[src/rtl/hazard_stall_ctrl.sv]
// Pipeline sequencing controller: load-use stalls, branch flushes, dmem waits.
// Optional build macro HAZARD_PERF_CNT_EN adds saturating performance counters.
module hazard_stall_ctrl #(
    parameter int FLUSH_CYCLES = 1,
    parameter int MEM_TIMEOUT  = 64,
    parameter int CNT_W        = 32
) (
    input  logic             clk,
    input  logic             reset_n,
    input  logic             id_valid,
    input  logic [4:0]       id_rn,
    input  logic [4:0]       id_rm,
    input  logic             id_uses_rm,
    input  logic             ex_memread,
    input  logic [4:0]       ex_rd,
    input  logic             br_taken,
    input  logic             dmem_req,
    input  logic             dmem_ready,
    output logic             pc_write,
    output logic             ifid_write,
    output logic             ifid_flush,
    output logic             idex_write,
    output logic             idex_bubble,
    output logic             exmem_write,
    output logic             memwb_write,
    output logic             mem_err,
`ifdef HAZARD_PERF_CNT_EN
    output logic [CNT_W-1:0] lu_stall_cnt,
    output logic [CNT_W-1:0] flush_cnt,
    output logic [CNT_W-1:0] wait_cnt,
`endif
    output logic [1:0]       state_o
);

    typedef enum logic [1:0] {
        RUN   = 2'd0,
        LU    = 2'd1,
        WAIT  = 2'd2,
        FLUSH = 2'd3
    } state_e;

    localparam logic [2:0] FL_LOAD = 3'(FLUSH_CYCLES - 1);
    localparam logic [7:0] TMO     = 8'(MEM_TIMEOUT);
    localparam bit         FL_MULTI = (FLUSH_CYCLES > 1);

    state_e     state_q, state_d;
    logic [2:0] fl_cnt_q, fl_cnt_d;
    logic [7:0] wt_cnt_q, wt_cnt_d;
    logic       mem_err_q, mem_err_d;

    logic       freeze;
    logic       timeout;
    logic       lu_haz;
    logic       frz_act;
    logic       fl_load;
    logic       fl_dec;
    logic       fl_clr;
    logic       pc_w;
    logic       ifid_w;
    logic       ifid_f;
    logic       idex_w;
    logic       idex_b;
    logic       exmem_w;
    logic       memwb_w;

    // Hazard conditions seen this cycle; XZR never carries a dependency.
    always_comb begin
        freeze  = dmem_req & ~dmem_ready;
        timeout = (state_q == WAIT) & freeze & (wt_cnt_q >= TMO);
        lu_haz  = id_valid & ex_memread & (ex_rd != 5'd31)
                & ((ex_rd == id_rn) | (id_uses_rm & (ex_rd == id_rm)));
    end

    // Priority: timeout, freeze, branch, then per-state behaviour.
    always_comb begin
        state_d   = state_q;
        mem_err_d = mem_err_q;
        frz_act   = 1'b0;
        fl_load   = 1'b0;
        fl_dec    = 1'b0;
        fl_clr    = 1'b0;
        pc_w      = 1'b1;
        ifid_w    = 1'b1;
        ifid_f    = 1'b0;
        idex_w    = 1'b1;
        idex_b    = 1'b0;
        exmem_w   = 1'b1;
        memwb_w   = 1'b1;
        if (timeout) begin
            mem_err_d = 1'b1;
            fl_clr    = 1'b1;
            state_d   = RUN;
        end else if (freeze) begin
            frz_act = 1'b1;
            pc_w    = 1'b0;
            ifid_w  = 1'b0;
            idex_w  = 1'b0;
            exmem_w = 1'b0;
            memwb_w = 1'b0;
            state_d = WAIT;
        end else if (br_taken) begin
            ifid_f = 1'b1;
            if (FL_MULTI) begin
                fl_load = 1'b1;
                state_d = FLUSH;
            end else begin
                fl_clr  = 1'b1;
                state_d = RUN;
            end
        end else begin
            unique case (state_q)
                RUN: begin
                    if (lu_haz) begin
                        pc_w    = 1'b0;
                        ifid_w  = 1'b0;
                        idex_b  = 1'b1;
                        state_d = LU;
                    end
                end
                LU: begin
                    state_d = RUN;
                end
                WAIT: begin
                    state_d = (fl_cnt_q != 3'd0) ? FLUSH : RUN;
                end
                FLUSH: begin
                    ifid_f  = 1'b1;
                    fl_dec  = 1'b1;
                    state_d = (fl_cnt_q <= 3'd1) ? RUN : FLUSH;
                end
                default: begin
                    state_d = RUN;
                end
            endcase
        end
    end

    // Flush counter: load on branch, count down in FLUSH, hold across waits.
    always_comb begin
        fl_cnt_d = fl_cnt_q;
        if (fl_clr) begin
            fl_cnt_d = 3'd0;
        end else if (fl_load) begin
            fl_cnt_d = FL_LOAD;
        end else if (fl_dec && (fl_cnt_q != 3'd0)) begin
            fl_cnt_d = fl_cnt_q - 3'd1;
        end
    end

    // Wait counter: number of frozen cycles in the current wait, saturating.
    always_comb begin
        wt_cnt_d = 8'd0;
        if (frz_act) begin
            if (state_q != WAIT) begin
                wt_cnt_d = 8'd1;
            end else if (wt_cnt_q != 8'hFF) begin
                wt_cnt_d = wt_cnt_q + 8'd1;
            end else begin
                wt_cnt_d = wt_cnt_q;
            end
        end
    end

    // Sequencing state and sticky error flag.
    always_ff @(posedge clk or negedge reset_n) begin
        if (!reset_n) begin
            state_q   <= RUN;
            fl_cnt_q  <= 3'd0;
            wt_cnt_q  <= 8'd0;
            mem_err_q <= 1'b0;
        end else begin
            state_q   <= state_d;
            fl_cnt_q  <= fl_cnt_d;
            wt_cnt_q  <= wt_cnt_d;
            mem_err_q <= mem_err_d;
        end
    end

    // Enables are held low for as long as reset is asserted.
    always_comb begin
        pc_write    = reset_n & pc_w;
        ifid_write  = reset_n & ifid_w;
        ifid_flush  = reset_n & ifid_f;
        idex_write  = reset_n & idex_w;
        idex_bubble = reset_n & idex_b;
        exmem_write = reset_n & exmem_w;
        memwb_write = reset_n & memwb_w;
        mem_err     = mem_err_q;
        state_o     = state_q;
    end

`ifdef HAZARD_PERF_CNT_EN
    logic [CNT_W-1:0] lu_cnt_q, lu_cnt_d;
    logic [CNT_W-1:0] fls_cnt_q, fls_cnt_d;
    logic [CNT_W-1:0] frz_cnt_q, frz_cnt_d;

    // Saturating event counts for bubbles, flushes and frozen cycles.
    always_comb begin
        lu_cnt_d  = lu_cnt_q;
        fls_cnt_d = fls_cnt_q;
        frz_cnt_d = frz_cnt_q;
        if (idex_b && (lu_cnt_q != '1)) begin
            lu_cnt_d = lu_cnt_q + 1'b1;
        end
        if (ifid_f && (fls_cnt_q != '1)) begin
            fls_cnt_d = fls_cnt_q + 1'b1;
        end
        if (frz_act && (frz_cnt_q != '1)) begin
            frz_cnt_d = frz_cnt_q + 1'b1;
        end
    end

    // Counter registers.
    always_ff @(posedge clk or negedge reset_n) begin
        if (!reset_n) begin
            lu_cnt_q  <= '0;
            fls_cnt_q <= '0;
            frz_cnt_q <= '0;
        end else begin
            lu_cnt_q  <= lu_cnt_d;
            fls_cnt_q <= fls_cnt_d;
            frz_cnt_q <= frz_cnt_d;
        end
    end

    assign lu_stall_cnt = lu_cnt_q;
    assign flush_cnt    = fls_cnt_q;
    assign wait_cnt     = frz_cnt_q;
`endif

endmodule

[config.mk]
export PLATFORM = asap7
export DESIGN_NAME = hazard_stall_ctrl
export DESIGN_NICKNAME = d
export VERILOG_FILES = /design/src/rtl/hazard_stall_ctrl.sv
export SDC_FILE = /design/constraint.sdc
export NUM_CORES = 1
export LEC_CHECK = 0
export ABC_AREA = 1
export BUFFER_PORTS_ARGS = -buffer_cell BUFx2_ASAP7_75t_R
export CORE_MARGIN = 1.2
export CORE_UTILIZATION = 52
export CORNER = TC
export CTS_BUF_LIST = BUFx8_ASAP7_75t_R BUFx16f_ASAP7_75t_R
export CTS_CLUSTER_SIZE = 14
export DETAILED_ROUTE_END_ITERATION = 16
export HOLD_SLACK_MARGIN = 15.0
export PLACE_DENSITY = 0.82
export RECOVER_POWER = 50
export SKIP_LAST_GASP = 1
export SLEW_MARGIN = 20
export SYNTH_ARGS = -nofsm -noshare
export SYNTH_HDL_FRONTEND = slang
export SYNTH_SLANG_ARGS = --single-unit
[constraint.sdc]
# times in ps, capacitances in fF
create_clock -name clk -period 370 [get_ports clk]
set_input_delay 74 -clock clk [delete_from_list [all_inputs] [get_ports clk]]
set_output_delay 74 -clock clk [all_outputs]
set_load 2 [all_outputs]
==> results of run 1 <==
-- area by class of cell --
cell class                 count  share of cell area
sequential                    13              0.2612
tap                           38             0.05873
inverter                      20             0.05023
clock inverter                 1            0.002318
timing repair buffer          32              0.1236
multi-input combinational     73              0.4459
clock buffer                   3             0.02782
tie                           13             0.03014
-- sequential cells by signal, summed over array words and instances, names as in the netlist --
signal	flops
fl_cnt_q	3
mem_err	1
wt_cnt_q	7
state_o	2
-- synth_stat cells --
| cell | number | area share |
|---|---|---|
| OR3x2 | 1 | 0.0070 |
| DFFASRHQNx1 | 13 | 0.34 |
| AOI21x1 | 4 | 0.032 |
| INVx5 | 1 | 0.0070 |
| NOR2x2 | 1 | 0.010 |
| OR3x1 | 1 | 0.0060 |
| AND2x4 | 1 | 0.010 |
| NOR2x1 | 5 | 0.030 |
| NOR3x1 | 3 | 0.033 |
| NAND3x1 | 2 | 0.022 |
| XNOR2x2 | 11 | 0.12 |
| OAI21x1 | 4 | 0.032 |
| BUFx2 | 3 | 0.015 |
| INVx1 | 18 | 0.054 |
| AND3x1 | 3 | 0.018 |
| AND3x2 | 5 | 0.035 |
| OR2x2 | 1 | 0.0060 |
| INVx2 | 1 | 0.0040 |
| XOR2x2 | 1 | 0.011 |
| OA21x2 | 2 | 0.014 |
| TIEHIx1 | 1 | 0.0030 |
| AND2x2 | 3 | 0.018 |
| NAND2x1 | 18 | 0.11 |
| OA211x2 | 3 | 0.024 |
| NAND2x2 | 4 | 0.040 |
-- where the power goes --
group | switching, µW | internal, µW
logic | 14.0 | 12.5
clock network | 14.1 | 27.9
registers | 1.09 | 25.7
total | 29.2 | 66.1
-- per-stage QoR --
step                instances  hold WS, ps
finish                    193        36.76
global route              193        39.14
CTS                       193        38.34
detailed placement        189        56.99
global placement          189        58.40
floorplan                 122        52.84
-- logic make-up after synthesis --
family,count (synthesis),share of synthesized area
simple gates,48,0.3437
buf+inv,23,0.08016
compound gates,13,0.1022
flops,13,0.3387
xor+xnor,12,0.1323
other cells,1,0.003006
-- layer usage --
layer  share of wire  vias up
M1                 -      413
M2              0.31      540
M3              0.50       63
M4              0.11       17
M5             0.071        0
M6                 0        0
M7                 0        -
-- how the worst max path moves through the flow --
stage / from / to / slack (ps) / cells past startpoint
after floorplan: state_o[1] / pc_write / 59 / 7
after global placement: dmem_ready / idex_write / 44 / 8
after detailed placement: dmem_ready / exmem_write / 41 / 8
after CTS: state_o[1] / exmem_write / 10 / 7
after global routing: state_o[1] / exmem_write / 1 / 7
final: state_o[1] / exmem_write / 10 / 7
-- critical path, delay by kind of cell (launching register included) --
kind,cells,cell delay [ps]
AND/OR/NAND/NOR,4,101
flip-flops,1,78
buffers and inverters,3,62
==> flow_summary.toml, run 1 <==
[run_status]
status = "completed"

[placement]
gp_congestion = 0.4764
place_ws_ps = 40.89
place.port_buffers = 32
post-dp-hpwl_um = 222.8
place_area_um2 = 18.30

[die]
die_width_um = 7.689
rows = 19
pin_count = 33
die-area_um2 = 59.12
core_um2 = 26.87
die_h_um = 7.689
initial_core_util = 0.5415

[sta]
fin_crit_sh = 0.9721
maxSlewHeadroom = 0.7714
fmax_mhz = 2780
fin_worst_skew_ps = 1.210
final.setup.tns_ps = 0
hold_viol_final = 0
fin_ws_ps = 10.34
timing.final.crit_period_ps = 359.7
rsz0062_at_grt = "no"
setup_violations = 0
worst_pin_slew_ps = 73.16
drv_slew = 0

[clocking]
cts_setup_buffers = 0
htreeDepth = 1
ctsResizeCount = 0
numClockSinks = 13
root_buffer = "BUFx8"
cts_buffers = 3
clk_latency_ps = 43
hold_buffers = 0
clock_path_buffers = 2
clk_pin_slew_worst_paths_ps = 12
cts_tree = "built"

[flow_run]
cap_viol_max_count = 0

[routing]
drt_drc_violations_left = 0
drt_iter0_drc = 21
wl_um = 254
wl_m4_um = 28
viasPerCell = 5.352
wl_m3_um = 126
ant_nets = 0
drt-wirelength-per-cell_um = 1.316
m2Wirelength_um = 80
firstDrtPassIters = 3
vias = 1033

[layout]
final_util = 0.7021
multiInputGateArea_um2 = 8.413
n_antenna_cell = 0
fin_nets = 179
final_area_um2 = 18.87
drive_gt1_frac = 0.4516
fillers = 152
seq_area_um2 = 4.928
final_cell_mix = "BUFx2, INVx1, NAND2x1, DFFASRHQNx1, TIEHIx1"
mostFrequentLayoutCell = "BUFx2"
area_growth_pct = 29.66

[critical_path]
path_class = "reg -> out"
crit_path_start_kind = "flip-flop"
r2r_slack_ps = 139
cpMostUsedCell = "NAND2x2"
worstPathRequired_ps = 296
worstPathArrival_ps = 286
critPathMaxFanout = 4
critPathMaxStageDelay_ps = 78
r2r_start = "state_o[1]"
r2r_cells = 6
reg2reg_to = "wt_cnt_q[5]"
crit_slowest_cell = "DFFASRHQNx1"
endpoint_kind = "primary output"
worstPathCellList = "INVx5 -> NAND2x2 -> OR3x2 -> NAND2x2 -> NAND2x1 -> INVx1 -> BUFx2"

[logic_synthesis]
netlist_area_um2 = 14.55
ys.warnings.count = 1
yosys_register_bits = 13
synth.avg_cell_area_um2 = 0.1323
synth_cells = 110
yosysSeqAreaShare = 0.3387
synth_cell_type_count = 25

[pwr]
powerDensity_mw_per_mm2 = 5051
p_leak_uw = 0.01330
ir_drop_mv = 3.255
report.power.total_uw = 95.29

[grt]
grt.total_usage = 0.05683
grt_use_m4 = 0.02684
overflow = 0
globalRoutem2Util = 0.1043
grt_max_degree = 17
grt_pass1_vias = 1069
grt.busiest_layer = "M3"
grt_pass1_wl_um = 434
grt_use_m3 = 0.1127

[worst_hold_path]
worstHoldPathType = "in -> async"
(Power assumes the default switching activity.)
==> inputs of run 2 (changes only) <==
--- a/config.mk
+++ b/config.mk
@@ -6,11 +6,10 @@
 export NUM_CORES = 1
 export LEC_CHECK = 0
 export ABC_AREA = 1
-export BUFFER_PORTS_ARGS = -buffer_cell BUFx2_ASAP7_75t_R
+export BUFFER_PORTS_ARGS = -buffer_cell BUFx4_ASAP7_75t_R
 export CORE_MARGIN = 1.2
 export CORE_UTILIZATION = 52
 export CORNER = TC
-export CTS_BUF_LIST = BUFx8_ASAP7_75t_R BUFx16f_ASAP7_75t_R
 export CTS_CLUSTER_SIZE = 14
 export DETAILED_ROUTE_END_ITERATION = 16
 export HOLD_SLACK_MARGIN = 15.0
==> flow_summary.toml, run 2 (same netlist as run 1, synthesis figures left out) <==
[run_status]
status = "completed"

[sta]
worst_pin_slew_ps = 62.81
hold_viol_final = 0
drv_slew = 0
final.setup.tns_ps = 0
fin_worst_skew_ps = 2.982
whs_ps = 31.45
maxSlewHeadroom = 0.8037
timing.final.crit_period_ps = 359.2
fin_crit_sh = 0.9708
fmax_mhz = 2784
setup_violations = 0
rsz0062_at_grt = "no"

[pwr]
p_clk_frac = 0.298
power.net_switching_uw = 28.31
p_comb_frac = 0.375
p_seq_frac = 0.328
p_leak_uw = 0.01490
powerDensity_mw_per_mm2 = 4105
internal_power_uw = 52.53
p_sw_frac = 0.3501
ir_drop_mv = 2.280

[placement]
place.port_buffers = 32
place_area_um2 = 19.23
post-dp-hpwl_um = 237.7
gp_congestion = 0.4721

[die]
die_width_um = 7.689
initial_core_util = 0.5415
die-area_um2 = 59.12
rows = 19
die_h_um = 7.689
pin_count = 33
core_um2 = 26.87

[critical_path]
cpMostUsedCell = "NAND2x2"
critPathMaxFanout = 4
worstSetupStartpoint = "state_o[1]"
endpoint_kind = "primary output"
critPathMaxStageDelay_ps = 81
path_class = "reg -> out"
crit_path_start_kind = "flip-flop"
worstPathCellList = "INVx5 -> NAND2x2 -> OR3x2 -> NAND2x2 -> NAND2x1 -> INVx1 -> BUFx4"
worstPathArrival_ps = 285
worstPathRequired_ps = 296
r2r_start = "state_o[1]"
r2r_cells = 7
crit_slowest_cell = "DFFASRHQNx1"

[routing]
drt_iter0_drc = 17
vias = 1024
wl_m4_um = 25
top_layer_used = "M5"
firstDrtPassIters = 2
ant_nets = 0
drt-wirelength-per-cell_um = 1.364
drt_drc_violations_left = 0
wl_um = 266
viasPerCell = 5.251
wl_m3_um = 131
m2Wirelength_um = 89

[clocking]
htreeDepth = 1
cts_buffers = 3
root_buffer = "BUFx2"
numClockSinks = 13
clk_latency_ps = 41
hold_buffers = 0
clk_pin_slew_worst_paths_ps = 24
cts_tree = "built"
clock_path_buffers = 2

[grt]
grt.total_usage = 0.05988
grt_pass1_wl_um = 447
overflow = 0
grt_pass1_vias = 1051
grt_max_degree = 17

[layout]
largest-register = "wt_cnt_q"
mostFrequentLayoutCell = "BUFx4"
drive_gt1_frac = 0.4650
final_area_um2 = 19.70
area_growth_pct = 35.37
largest_reg_flops = 7
n_antenna_cell = 0
fin_nets = 181
final_cell_mix = "BUFx4, INVx1, NAND2x1, DFFASRHQNx1, TIEHIx1"

[worst_hold_path]
worstHoldPathType = "in -> async"

[flow_run]
cap_viol_max_count = 0
[run 2: changes by cell type in the layout (fill, tap and decap cells not counted)]
cell	before	now
INVx1	19	18
BUFx3	0	2
BUFx2	32	4
BUFx8	3	0
BUFx4	0	32
[run 2: worst max-delay path, delay by kind of cell, from the launching register on]
family,cells,cell delay (ps)
flops,1,81
buf+inv,3,63
simple gates,4,97
[run 2: path summary, 6_finish.rpt]
path	end	slack, ps
worst min register to register	mem_err	57
max in group asynchronous	wt_cnt_q[5]	321
worst min-delay path	fl_cnt_q[2]	31
min in group clk	mem_err	57
worst max-delay path	memwb_write	11
worst max register to register	wt_cnt_q[5]	122
[run 2: power by group through the flow]
stage	Combinational [µW]	Clock (µW)	Sequential, µW
final	30.3	24.1	26.5
after global routing	31.8	26.1	26.5
after CTS	30.1	24.8	26.5
after detailed placement	30.0	0	27.3
after global placement	29.6	0	27.3
after floorplan	18.2	0	27.2
[run 2: repair_timing]
item                                    4_1_cts  5_1_grt
hold endpoints to repair                      0        0
gates resized for setup                       0        0
endpoints found under the setup margin        0        5
setup buffers                                 0        2
[run 2: per-layer routing]
layer / up-vias / global-route usage
M1: 417 / -
M2: 535 / 0.1048
M3: 54 / 0.1245
M4: 18 / 0.02895
M5: 0 / 0.03478
M6: 0 / 0
M7: - / 0
[run 2: layout make-up]
| cell class | count | area (µm²) |
|---|---|---|
| flip-flops and latches | 13 | 4.928 |
| fillers | 153 | 7.173 |
| clock buffers | 4 | 0.2916 |
| inverters | 20 | 0.9477 |
| well taps | 38 | 1.108 |
| multi-input cells | 73 | 8.413 |
| tie cells | 13 | 0.5686 |
| repair buffers | 34 | 3.441 |
[run 2: stage by stage]
step | cells | setup WS [ps] | utilization | power (µW)
CTS | 193 | 5.479 | 0.7265 | 81.33
finish | 195 | 10.81 | 0.7330 | 80.85
global placement | 189 | 33.05 | 0.7157 | 56.89
detailed placement | 189 | 30.66 | 0.7157 | 57.29
global route | 195 | 1.618 | 0.7330 | 84.45
floorplan | 122 | 58.84 | - | 45.38
